File: config.mk
export PLATFORM = asap7
export DESIGN_NAME = roulette_multimode_engine_flat
export DESIGN_NICKNAME = d
export VERILOG_FILES = /design/src/rtl/roulette_multimode_engine_if.sv /design/src/rtl/roulette_multimode_engine.sv /design/src/flat_wrapper.sv
export SDC_FILE = /design/constraint.sdc
export NUM_CORES = 1
export LEC_CHECK = 0
export ABC_AREA = 1
export BUFFER_PORTS_ARGS = -buffer_cell BUFx2_ASAP7_75t_R
export CORE_MARGIN = 1
export CORE_UTILIZATION = 55
export CORNER = TC
export CTS_CLUSTER_SIZE = 16
export DETAILED_ROUTE_END_ITERATION = 6
export PLACE_DENSITY = 0.83
export SLEW_MARGIN = 30
export SYNTH_ARGS = -nofsm -noshare
export SYNTH_HDL_FRONTEND = slang
export SYNTH_SLANG_ARGS = --single-unit
File: constraint.sdc
# times in ps, capacitances in fF
create_clock -name clk -period 360 [get_ports clk]
set_input_delay 54 -clock clk [delete_from_list [all_inputs] [get_ports clk]]
set_output_delay 54 -clock clk [all_outputs]
set_load 0.5 [all_outputs]
File: src/rtl/roulette_multimode_engine_if.sv
// Bet/result bundle between the switch/LFSR front end and the roulette engine.
interface roulette_multimode_engine_if #(
    parameter int NUM_W = 5,
    parameter int BAL_W = 8
);
    logic             spin;
    logic [1:0]       mode;
    logic [NUM_W-1:0] guess;
    logic [NUM_W-1:0] randnum;
    logic [BAL_W-1:0] balance;
    logic [1:0]       game_state;
    logic             result_valid;
    logic             last_win;
    logic             bad_bet;
    logic             win_led;
    logic             lose_led;

    modport master (
        output spin, mode, guess, randnum,
        input  balance, game_state, result_valid, last_win, bad_bet, win_led, lose_led
    );

    modport slave (
        input  spin, mode, guess, randnum,
        output balance, game_state, result_valid, last_win, bad_bet, win_led, lose_led
    );
endinterface

File: src/rtl/roulette_multimode_engine.sv
// Roulette betting engine: parity, high/low and exact-number bets with balance tracking.
// Exact-number bets (mode 10) are built only when ROULETTE_EXACT_BET_EN is defined.
module roulette_multimode_engine #(
    parameter int NUM_W     = 5,
    parameter int BAL_W     = 8,
    parameter int START_BAL = 10,
    parameter int WIN_BAL   = 20,
    parameter int PAY_EVEN  = 2,
    parameter int PAY_EXACT = 16,
    parameter int STAKE     = 1
) (
    input logic                     clk,
    input logic                     reset_n,
    roulette_multimode_engine_if.slave bus
);

    typedef enum logic [1:0] {
        IDLE = 2'b00,
        PLAY = 2'b01,
        LOST = 2'b10,
        WON  = 2'b11
    } state_t;

    localparam logic [BAL_W:0]   BAL_MAX     = {1'b0, {BAL_W{1'b1}}};
    localparam logic [BAL_W:0]   PAY_EVEN_W  = (BAL_W+1)'(PAY_EVEN);
    localparam logic [BAL_W:0]   PAY_EXACT_W = (BAL_W+1)'(PAY_EXACT);
    localparam logic [BAL_W:0]   STAKE_W     = (BAL_W+1)'(STAKE);
    localparam logic [BAL_W:0]   WIN_BAL_W   = (BAL_W+1)'(WIN_BAL);
    localparam logic [BAL_W-1:0] START_BAL_W = BAL_W'(START_BAL);

    state_t           state;
    state_t           play_next;
    logic [BAL_W-1:0] balance;
    logic             spin_q;
    logic             spin_edge;
    logic             last_win;
    logic             result_valid;
    logic             bad_bet;
    logic             win_led;
    logic             lose_led;
    logic             mode_ok;
    logic             bet_win;
    logic [BAL_W:0]   credit;
    logic [BAL_W:0]   bal_wide;
    logic [BAL_W:0]   sum_wide;
    logic [BAL_W:0]   new_bal_wide;

    assign spin_edge = bus.spin & ~spin_q;

    // Zero is the house number: it beats every parity and high/low bet.
    always_comb begin
        mode_ok = 1'b0;
        bet_win = 1'b0;
        case (bus.mode)
            2'b00: begin
                mode_ok = 1'b1;
                bet_win = (bus.randnum != '0) && (bus.randnum[0] == ~bus.guess[0]);
            end
            2'b01: begin
                mode_ok = 1'b1;
                bet_win = (bus.randnum != '0) && (bus.randnum[NUM_W-1] == bus.guess[0]);
            end
`ifdef ROULETTE_EXACT_BET_EN
            2'b10: begin
                mode_ok = 1'b1;
                bet_win = (bus.randnum == bus.guess);
            end
`endif
            default: begin
                mode_ok = 1'b0;
                bet_win = 1'b0;
            end
        endcase
    end

    // Saturating balance arithmetic one bit wider than the register.
    always_comb begin
        credit   = (bus.mode == 2'b10) ? PAY_EXACT_W : PAY_EVEN_W;
        bal_wide = {1'b0, balance};
        sum_wide = bal_wide + credit;
        if (bet_win)
            new_bal_wide = (sum_wide > BAL_MAX) ? BAL_MAX : sum_wide;
        else
            new_bal_wide = (bal_wide < STAKE_W) ? '0 : (bal_wide - STAKE_W);
        if (new_bal_wide >= WIN_BAL_W)
            play_next = WON;
        else if (new_bal_wide == '0)
            play_next = LOST;
        else
            play_next = PLAY;
    end

    // spin_q resets high so a key held through reset does not count as a press.
    always_ff @(posedge clk) begin
        if (!reset_n) begin
            state        <= IDLE;
            balance      <= START_BAL_W;
            spin_q       <= 1'b1;
            last_win     <= 1'b0;
            result_valid <= 1'b0;
            bad_bet      <= 1'b0;
            win_led      <= 1'b0;
            lose_led     <= 1'b0;
        end else begin
            spin_q       <= bus.spin;
            result_valid <= 1'b0;
            bad_bet      <= 1'b0;
            if (spin_edge) begin
                case (state)
                    IDLE: begin
                        balance <= START_BAL_W;
                        state   <= PLAY;
                    end
                    PLAY: begin
                        if (mode_ok) begin
                            balance      <= new_bal_wide[BAL_W-1:0];
                            last_win     <= bet_win;
                            result_valid <= 1'b1;
                            state        <= play_next;
                            win_led      <= (play_next == WON);
                            lose_led     <= (play_next == LOST);
                        end else begin
                            bad_bet <= 1'b1;
                        end
                    end
                    default: begin
                        state    <= IDLE;
                        win_led  <= 1'b0;
                        lose_led <= 1'b0;
                    end
                endcase
            end
        end
    end

    assign bus.balance      = balance;
    assign bus.game_state   = state;
    assign bus.result_valid = result_valid;
    assign bus.last_win     = last_win;
    assign bus.bad_bet      = bad_bet;
    assign bus.win_led      = win_led;
    assign bus.lose_led     = lose_led;

endmodule

File: src/flat_wrapper.sv
// flat-port wrapper written by rule: the top's interface ports become plain ports
module roulette_multimode_engine_flat 
#(
    parameter int NUM_W     = 5,
    parameter int BAL_W     = 8,
    parameter int START_BAL = 10,
    parameter int WIN_BAL   = 20,
    parameter int PAY_EVEN  = 2,
    parameter int PAY_EXACT = 16,
    parameter int STAKE     = 1
)
  (clk, reset_n, bus_spin, bus_mode, bus_guess, bus_randnum, bus_balance, bus_game_state, bus_result_valid, bus_last_win, bus_bad_bet, bus_win_led, bus_lose_led);
  roulette_multimode_engine_if #(.NUM_W(NUM_W), .BAL_W(BAL_W)) bus_i ();
  input logic clk;
  input logic reset_n;
  input wire logic [$bits(bus_i.spin)-1:0] bus_spin;
  input wire logic [$bits(bus_i.mode)-1:0] bus_mode;
  input wire logic [$bits(bus_i.guess)-1:0] bus_guess;
  input wire logic [$bits(bus_i.randnum)-1:0] bus_randnum;
  output wire logic [$bits(bus_i.balance)-1:0] bus_balance;
  output wire logic [$bits(bus_i.game_state)-1:0] bus_game_state;
  output wire logic [$bits(bus_i.result_valid)-1:0] bus_result_valid;
  output wire logic [$bits(bus_i.last_win)-1:0] bus_last_win;
  output wire logic [$bits(bus_i.bad_bet)-1:0] bus_bad_bet;
  output wire logic [$bits(bus_i.win_led)-1:0] bus_win_led;
  output wire logic [$bits(bus_i.lose_led)-1:0] bus_lose_led;
  assign bus_i.spin = bus_spin;
  assign bus_i.mode = bus_mode;
  assign bus_i.guess = bus_guess;
  assign bus_i.randnum = bus_randnum;
  assign bus_balance = bus_i.balance;
  assign bus_game_state = bus_i.game_state;
  assign bus_result_valid = bus_i.result_valid;
  assign bus_last_win = bus_i.last_win;
  assign bus_bad_bet = bus_i.bad_bet;
  assign bus_win_led = bus_i.win_led;
  assign bus_lose_led = bus_i.lose_led;
  roulette_multimode_engine #(.NUM_W(NUM_W), .BAL_W(BAL_W), .START_BAL(START_BAL), .WIN_BAL(WIN_BAL), .PAY_EVEN(PAY_EVEN), .PAY_EXACT(PAY_EXACT), .STAKE(STAKE)) u_core (.clk(clk), .reset_n(reset_n), .bus(bus_i));
endmodule
==> results of run 1 <==
-- final cells by class --
class,instances,area [sq um]
Multi-Input combinational cell,134,15.0
Fill cell,221,13.8
Sequential cell,16,4.67
Timing Repair Buffer,31,2.41
Inverter,34,1.68
Tap cell,46,1.34
Clock buffer,4,0.335
-- report_power, final --
part	internal, uW	switching [uW]
logic	10.1	17.1
clock network	13.7	17.7
registers	52.7	0.503
total	76.5	35.2
-- worst max path at each step --
stage                          startpoint                  endpoint  slack (ps)  cells past startpoint
global placement              bus_mode[1]  u_core.bus.game_state[1]           8                     13
global route        u_core.bus.balance[1]  u_core.bus.game_state[1]          19                     12
finish              u_core.bus.balance[2]  u_core.bus.game_state[1]          31                     12
CTS                 u_core.bus.balance[1]  u_core.bus.game_state[1]          32                     12
detailed placement            bus_mode[1]  u_core.bus.game_state[1]           6                     13
floorplan           u_core.bus.balance[3]  u_core.bus.game_state[1]          51                     12
-- sequential cells by signal (all words and copies together) (netlist names) --
name,flops
u_core.bus.balance,8
u_core.bus.game_state,2
u_core.bus.bad_bet,1
u_core.bus.lose_led,1
u_core.spin_q,1
u_core.bus.result_valid,1
u_core.bus.win_led,1
u_core.bus.last_win,1
-- routing by layer --
metal	track usage	up-vias	routed length, um
M1	-	667	-
M2	0.160	807	145
M4	0.0212	20	39
M3	0.151	78	181
M6	0	0	0
M7	0	-	0
M5	0.0318	0	21
-- stage by stage --
stage,cell area (sq um),utilization,total power [uW],std cells
floorplan,22.2,-,77.7,191
global placement,25.1,0.640,82.6,261
detailed placement,25.1,0.640,82.8,261
CTS,25.5,0.649,112,265
global route,25.5,0.649,116,265
finish,25.5,0.649,112,265
-- cells in the mapped netlist (2+ instances only) --
cell type	number	area share
INVx1	25	0.049
NAND2x1	23	0.091
OAI21x1	21	0.11
AOI21x1	18	0.095
NOR2x1	18	0.071
DFFHQNx1	16	0.21
AO21x1	9	0.035
XOR2x2	9	0.065
INVx2	8	0.021
AND2x2	7	0.028
NOR3x1	6	0.043
BUFx2	4	0.013
OA21x2	4	0.018
AO32x1	3	0.016
NAND3x1	3	0.022
AND3x1	2	0.0079
NAND2x2	2	0.013
OR3x1	2	0.0079
-- worst register-to-register path, stage delays in order (launching register included) --
cell and delay [ps]:
DFFHQNx1 68, NAND2x1 37, NOR2x2 25, NAND3x2 25, NOR2x1 24, NAND2x1 19, NAND2x1 16, AOI21x1 22
INVx1 15, NOR2x1 14, NAND2x1 13, OA21x2 29, NAND2x2 10
-- placed cells by master (no fill, tap or decap), drive strengths merged --
cell,instances
NAND3,4
NOR2,19
OR2,1
AOI22,1
DFFHQN,16
INV,34
OA21,4
AND3,2
NAND2,25
OAI22,1
OAI21,21
BUF,35
AOI21,18
AND4,1
AO21,9
XOR2,9
OR3,2
AND2,7
AO32,3
NOR3,7
-- cells by family after synthesis --
| group | share of synthesized area |
|---|---|
| and+or+nand+nor | 0.325 |
| buffers and inverters | 0.112 |
| AOI/OAI and AO/OA | 0.288 |
| DFF | 0.210 |
| xor gates and xnor gates | 0.0650 |
==> run metrics, run 1 <==
fraction of registers with async set/reset=0; hold_buf cts=0; Buf/Inv on CP=1; r2r setup slk=31 ps; Longest Clk Path Bufs=2; CP required=slightly below 400 ps; Crit path largest cell delay=roughly 68 ps; critical path's slowest cell=DFFHQNx1; Port Buffers=25; WHS Endpoint=u_core.bus.balance[1]; CP endpoint kind=flip-flop; Clock Skew=3.74 ps; Mean Syn Cell Area=roughly 0.12 sq um; Final Max Slew Viols=0; maximum vdd ir drop=0.00134 V; vias per std cell=roughly 6; critical path launch point type=flip-flop; worst hold slack=~28 ps; Max-slew headroom=0.717; min Tclk post-route=329 ps; detailed-route wire length per cell=1.46 um; die width=8.35 um; Mapped Cells=191; detailed placer's ending HPWL=335 um; Detailed Route WL=387 um; Row Count=23; H-tree depth=1; Worst-Skew Late Latency=roughly 45 ps; vias in the first global route=around 1500; CTS Buf Count=3; Final nets=235; Synth Flop Type=DFFHQNx1; leakage power=0.0239 uW; routability cong.=0.499; Die Y=8.35 um; Worst-Margin Slew=90.4 ps; reg2reg end=u_core.bus.game_state[1]; IO Pins=30; area of the die=69.7 sq um; CP top delay family=simple AND/OR/NAND/NOR gates; P&R area growth vs syn=14.7%; final hold viol count=0; worst hold start=reset_n; antenna viol nets, final=0; clk sink count=16; core region area=roughly 39 sq um; sequential area share after synthesis=0.210; total gr overflow=0; cell mode on critical path=NAND2x1; Tcrit/Tclk final=0.913; first-pass GRT wire length=644 um; drt first pass iters=3; WP data arrival=362 ps; Max Freq=3040 MHz; Crit Reg-Reg Startpoint=u_core.bus.balance[2]; pwr/cell area=4390 nW/um^2; Resized Gates After CTS=0; synthesized net count=206; GR Util All Layers=0.0748; DRT iter0 DRCs=25; Yosys reg bits=16; Yosys warnings=1; Critical Path Fanout Max=3; share of cells above drive strength 1=0.320; CTS tree=built; pre-CTS setup slack=6.10 ps; via count=approximately 1600; worst hold path type=input port to flip-flop; Finish-stage setup viols=0; final setup TNS=0 ps; ant diodes=0; WHS Path Cells=2; Clk pin slew, worst setup/hold paths=31 ps; RSZ-0062 raised after global routing=false; status=complete, no violations; Initial Util=0.566; post-CTS setup buffers=0; CP Class=flip-flop to flip-flop; Max Cap Violations=0; DRC viols=0; Synth cell types=29; setup ws final=31.3 ps; Root Driver=BUFx2; crit path cell chain=NAND2x1, NOR2x2, NAND3x2, NOR2x1, NAND2x1, NAND2x1, AOI21x1, INVx1, NOR2x1, NAND2x1, OA21x2, NAND2x2; synthesized cell area=between 20 and 25 sq um; largest net degree at the start of global routing=11; worst reg-to-reg path cell count=12
Power figures use the tool's default switching activity.
==> run 2: changes to the inputs <==
--- a/config.mk
+++ b/config.mk
@@ -8,11 +8,11 @@
 export ABC_AREA = 1
 export BUFFER_PORTS_ARGS = -buffer_cell BUFx2_ASAP7_75t_R
 export CORE_MARGIN = 1
-export CORE_UTILIZATION = 55
+export CORE_UTILIZATION = 51
 export CORNER = TC
 export CTS_CLUSTER_SIZE = 16
 export DETAILED_ROUTE_END_ITERATION = 6
-export PLACE_DENSITY = 0.83
+export PLACE_DENSITY = 0.81
 export SLEW_MARGIN = 30
 export SYNTH_ARGS = -nofsm -noshare
 export SYNTH_HDL_FRONTEND = slang
==> constraint.sdc (replaced) <==
# times in ps, capacitances in fF
create_clock -name clk -period 270 [get_ports clk]
set_input_delay 40.5 -clock clk [delete_from_list [all_inputs] [get_ports clk]]
set_output_delay 40.5 -clock clk [all_outputs]
set_load 0.5 [all_outputs]
==> run 2 against run 1 <==
- the flow now finishes with violations (negative setup slack)
- die area increased by 6.0%
- critical path depth unchanged
- cell count increased by 20%
- first-iteration DRC count increased by 40%
- maximum frequency increased by 5.4%
- sequential share of layout area decreased by 3.0 points
- clock skew increased by 1.9 ps
- clock power increased by 39%
- critical endpoint is now u_core.bus.game_state[0]
- largest power group unchanged
==> run metrics, run 2 (synthesized netlist as in run 1, its figures left out) <==
maximum vdd ir drop=0.00179 V (+34%); share of power burned in registers=0.434 (-0.042); Max Cap Violations=0 (unchanged); max reg flops=8 (unchanged); detailed placer's ending HPWL=395 um (+18%); Initial Util=0.524 (-0.0415); P_int=111 uW (+46%); share of cells above drive strength 1=0.454 (+0.134); Clock power frac=0.267 (-0.013); Die Y=8.60 um (+2.9%); vias per std cell=5.75 (-3.0%); CP required=301 ps (-93 ps); worst hold slack=17.6 ps (-10.4 ps); Finish-stage setup viols=9 (+9); setup ws final=-41.8 ps (-73.1 ps); DRC viols=0 (unchanged); CTS tree=built; CTS Buf Count=3 (unchanged); routability cong.=0.510 (+2.1%); Final nets=287 (+22%); via count=1835 (+17%); failing checks=negative setup slack; Detailed Route WL=477 um (+23%); Max-slew headroom=0.764 (+0.0465); critical path launch point type=flip-flop; placed insts=311 (+19%); pwr/cell area=5350 nW/um^2 (+22%); CP Class=flip-flop to flip-flop; Largest Register=u_core.bus.balance; drt first pass iters=4 (+1); Critical Path Fanout Max=6 (+3); P&R area growth vs syn=37.3%; worst hold path type=input port to flip-flop; Final Non-Filler Cells=319 (+20%); worst reg-to-reg path cell count=12 (unchanged); CP endpoint kind=flip-flop; vias in the first global route=1776 (+17%); Worst-Margin Slew=75.5 ps (-14.9 ps); Clk pin slew, worst setup/hold paths=35 ps (+5 ps); combinational share of power=0.300 (+0.057); Worst-Skew Late Latency=47 ps (+2 ps); min Tclk post-route=312 ps (-16.9 ps); total gr overflow=0 (unchanged); commonest non-fill, non-tap cell in the layout=BUFx3; detailed-route wire length per cell=1.50 um (+2.4%); RSZ-0062 raised after global routing=true; M3 Routed Length=251 um (+39%); reg2reg end=u_core.bus.game_state[0]; WHS Endpoint=u_core.spin_q; Final Max Slew Viols=0 (unchanged); Detail Route M4 WL=43 um (+10%); die width=8.60 um (+2.9%); largest net degree at the start of global routing=10 (-1); Max Freq=3210 MHz (+5.4%); core region area=42.3 sq um (+7.9%); Clock Skew=5.60 ps (+1.86 ps); DRT iter0 DRCs=35 (+40%); r2r setup slk=-42 ps (-73 ps); Crit Reg-Reg Startpoint=u_core.bus.balance[2]; clk sink count=16 (unchanged); ant diodes=0 (unchanged); final hold viol count=0 (unchanged); Port Buffers=25 (unchanged); status=finished with violations; Row Count=24 (+4.3%); leakage power=0.0336 uW (+41%); GR Util All Layers=0.0821 (+0.00731); Net Sw Power=51.5 uW (+46%); area of the die=73.9 sq um (+6.0%); final setup TNS=-213 ps (-213 ps); Tcrit/Tclk final=1.15 (+0.242); Root Driver=BUFx2; WHS Path Cells=2 (unchanged); antenna viol nets, final=0 (unchanged); sw frac=0.316 (+0.000628); first-pass GRT wire length=786 um (+22%); worst hold start=bus_spin; WP data arrival=342 ps (-20 ps); IO Pins=30 (unchanged); Longest Clk Path Bufs=2 (unchanged); most frequent cells in the layout=BUFx3 (50), BUFx2 (28), INVx1 (24), NAND2x1 (23), OAI21x1 (21); DRT M2 WL=166 um (+14%); H-tree depth=1 (unchanged)
run 2: stage by stage:
stage	utilization	worst slack (ps)	total power, uW	cell area, sq um
after detailed placement	0.701	-46.5	121	29.7
after global placement	0.701	-44.7	120	29.7
after CTS	0.712	-38.9	162	30.1
after floorplan	-	-38.8	104	22.2
final	0.720	-41.8	163	30.5
after global routing	0.720	-54.3	167	30.5
run 2: worst max path at each step:
stage / startpoint / endpoint / slack, ps / cells after the start
finish: u_core.bus.balance[2] / u_core.bus.game_state[0] / -42 / 12
global route: u_core.bus.balance[2] / u_core.bus.game_state[0] / -54 / 12
CTS: u_core.bus.balance[2] / u_core.bus.game_state[0] / -39 / 12
detailed placement: bus_mode[0] / u_core.bus.game_state[0] / -47 / 16
global placement: bus_mode[1] / u_core.bus.lose_led / -45 / 13
floorplan: u_core.bus.balance[3] / u_core.bus.game_state[1] / -39 / 12
run 2: metal layers:
| layer | up-vias | part of all wire | global-route usage |
|---|---|---|---|
| M4 | 16 | 0.090 | 0.0126 |
| M2 | 960 | 0.35 | 0.168 |
| M7 | - | 0 | 0 |
| M1 | 771 | - | - |
| M6 | 0 | 0 | 0 |
| M5 | 0 | 0.031 | 0.0253 |
| M3 | 88 | 0.53 | 0.185 |
run 2: critical path: stages (launching register included):
cell and delay, ps:
DFFHQNx1 63, NAND2x1 31, NOR2x2 22, NAND3x2 23, NOR3x2 27, OAI21x1 28, NAND2x1 14, NAND2x1 14
NOR2x1 12, NAND2x1 16, BUFx3 19, OAI21x1 9, AOI21x1 13
run 2: power groups by stage:
stage | logic, uW | clock network, uW | registers, uW
after floorplan | 29.8 | 0 | 73.9
after global placement | 46.5 | 0 | 73.8
after detailed placement | 47.0 | 0 | 73.8
after CTS | 47.4 | 43.8 | 70.7
after global routing | 50.9 | 45.7 | 70.7
final | 48.8 | 43.5 | 70.7
run 2: cell type report:
class	count	area, sq um
well taps	48	1.40
repair buffers	83	7.33
flip-flops and latches	16	4.67
fillers	214	11.9
multi-input cells	134	15.0
clock buffers	4	0.335
inverters	34	1.71
run 2: repair_timing:
| item | 4_1_cts | 5_1_grt |
|---|---|---|
| pin swaps | 10 | 2 |
| setup endpoints to repair | 9 | 11 |
| gates resized for setup | 2 | 2 |
| setup buffers | 1 | 3 |
| hold buffers | 0 | 0 |
==> run 3: changes to the inputs <==
--- a/config.mk
+++ b/config.mk
@@ -13,6 +13,7 @@
 export CTS_CLUSTER_SIZE = 16
 export DETAILED_ROUTE_END_ITERATION = 6
 export PLACE_DENSITY = 0.81
+export SETUP_SLACK_MARGIN = 10.0
 export SLEW_MARGIN = 30
 export SYNTH_ARGS = -nofsm -noshare
 export SYNTH_HDL_FRONTEND = slang
==> run 3 against run 2 <==
- the run still ends with negative setup slack unresolved
- via count up 3.4%
- sequential power about the same
- cell area down 1.3%
- maximum frequency down 1.1%
- clock-buffer cell count unchanged
- sequential cell count unchanged
- critical path type unchanged
- critical endpoint unchanged
- highest routed layer unchanged
==> run metrics, run 3 (synthesized netlist as in run 1, its figures left out) <==
DRT iter0 DRCs=24 (-31%); CP required=302 ps (+2 ps); Port Buffers=25 (unchanged); critical path's slowest cell=DFFHQNx1; detailed placer's ending HPWL=390 um (-1.2%); die width=8.60 um (unchanged); detailed-route wire length per cell=1.57 um (+5.0%); Final Max Slew Viols=0 (unchanged); commonest non-fill, non-tap cell in the layout=BUFx3; CP top delay family=buffers and inverters; Buf/Inv on CP=4 (+3); antenna viol nets, final=0 (unchanged); Detailed Route WL=493 um (+3.4%); P&R area growth vs syn=35.5%; Worst-Margin Slew=72.2 ps (-3.35 ps); ant diodes=0 (unchanged); Root Driver=BUFx2; H-tree depth=1 (unchanged); Largest Register=u_core.bus.balance; DRC viols=0 (unchanged); leakage power=0.0333 uW (-0.81%); first-pass GRT wire length=791 um (+0.64%); Critical Path Fanout Max=4 (-2); Finish-stage setup viols=9 (unchanged); final hold viol count=0 (unchanged); CP Class=flip-flop to flip-flop; maximum vdd ir drop=0.00164 V (-8.5%); filler instances=197 (-7.9%); Longest Clk Path Bufs=2 (unchanged); failing checks=negative setup slack; cell mode on critical path=OAI21x1; RSZ-0062 raised after global routing=true; via count=1897 (+3.4%); Initial Util=0.524 (unchanged); Post-Route Utilization=0.710 (-0.00930); total gr overflow=0 (unchanged); Max Cap Violations=0 (unchanged); CTS Buf Count=3 (unchanged); area of the die=73.9 sq um (unchanged); pwr/cell area=5350 nW/um^2 (about the same); storage element area=4.67 sq um (unchanged); Die Y=8.60 um (unchanged); Final nets=282 (-1.7%); max reg flops=8 (unchanged); worst hold slack=14.2 ps (-3.36 ps); critical path launch point type=flip-flop; area of the multi-input gates=15.1 sq um (+0.39%); drt first pass iters=2 (-2); clk sink count=16 (unchanged); hold_buf cts=0 (unchanged); worst hold path type=input port to flip-flop; largest net degree at the start of global routing=12 (+2); GR Util All Layers=0.0834 (+0.00130); most frequent cells in the layout=BUFx3 (46), BUFx2 (28), INVx1 (24), NAND2x1 (22), OAI21x1 (21); pre-CTS setup slack=-56.2 ps (-9.70 ps); Row Count=24 (unchanged); core region area=42.3 sq um (unchanged); min Tclk post-route=315 ps (+3.43 ps); Worst-Skew Late Latency=46 ps (about the same); CP endpoint kind=flip-flop; setup ws final=-45.2 ps (-3.43 ps); Crit path largest cell delay=61 ps (about the same); routability cong.=0.497 (-2.4%); share of cells above drive strength 1=0.447 (-0.00651); Tcrit/Tclk final=1.17 (+0.0127); status=finished with violations; CTS tree=built; Clk pin slew, worst setup/hold paths=32 ps (-3 ps); crit path cell chain=BUFx3, INVx3, NAND2x2, OAI21x1, NAND3x1, BUFx3, OAI21x1, OAI21x1, NAND2x1, NOR2x1, NAND2x1, BUFx3, OAI21x1, AOI21x1; IO Pins=30 (unchanged); vias in the first global route=1784 (+0.45%); Clock Skew=3.20 ps (-2.40 ps); Max Freq=3170 MHz (-1.1%); Max-slew headroom=0.774 (+0.0105); vias per std cell=6.04 (+5.0%); WP data arrival=348 ps (+5 ps)
==> run 3: changes by cell type in the layout (fill, tap and decap cells not counted) <==
cell / delta
NAND2x1: -1
BUFx3: -4
INVx3: +1
BUFx4f: -1
INVx2: -1
NAND2x2: +1
==> run 3: report_power, final <==
part           total (uW)  switching (uW)  internal (uW)
clock network        43.6            25.3           18.2
logic                46.7            25.8           20.8
registers            70.7           0.412           70.3
==> run 3: layer usage <==
metal	GRT usage	wire length, um	part of all wire	up-vias
M4	0.0176	45	0.091	18
M7	0	0	0	-
M5	0.0299	17	0.034	0
M1	-	-	-	761
M3	0.186	259	0.53	117
M6	0	0	0	0
M2	0.166	171	0.35	1001
==> run 3: worst paths after layout <==
kind                                             from                       end  slack, ps  cells after the start
worst max-delay path            u_core.bus.balance[2]  u_core.bus.game_state[0]        -45                     14
worst min-delay path                         bus_spin             u_core.spin_q         14                      2
worst max register to register  u_core.bus.balance[2]  u_core.bus.game_state[0]        -45                     14
worst min register to register     u_core.bus.win_led        u_core.bus.win_led         64                      2
==> run 3: layout make-up <==
cell class | instances | area share
clock buffers | 4 | 0.0111
inverters | 34 | 0.0572
multi-input cells | 134 | 0.502
flip-flops and latches | 16 | 0.155
well taps | 48 | 0.0465
repair buffers | 78 | 0.228
==> run 3: what timing repair did <==
item | 4_1_cts | 5_1_grt
setup buffers | 6 | 2
endpoints found under the setup margin | 10 | 11
pin swaps | 11 | 10
gates resized for setup | 3 | 2
==> run 3: stage by stage <==
stage | setup TNS [ps] | instances | area (sq um) | power (uW)
finish | -269 | 314 | 30.1 | 161
global route | -353 | 314 | 30.1 | 164
CTS | -200 | 312 | 29.8 | 161
detailed placement | -346 | 302 | 28.9 | 118
global placement | -297 | 302 | 28.9 | 118
floorplan | -133 | 191 | 22.2 | 104
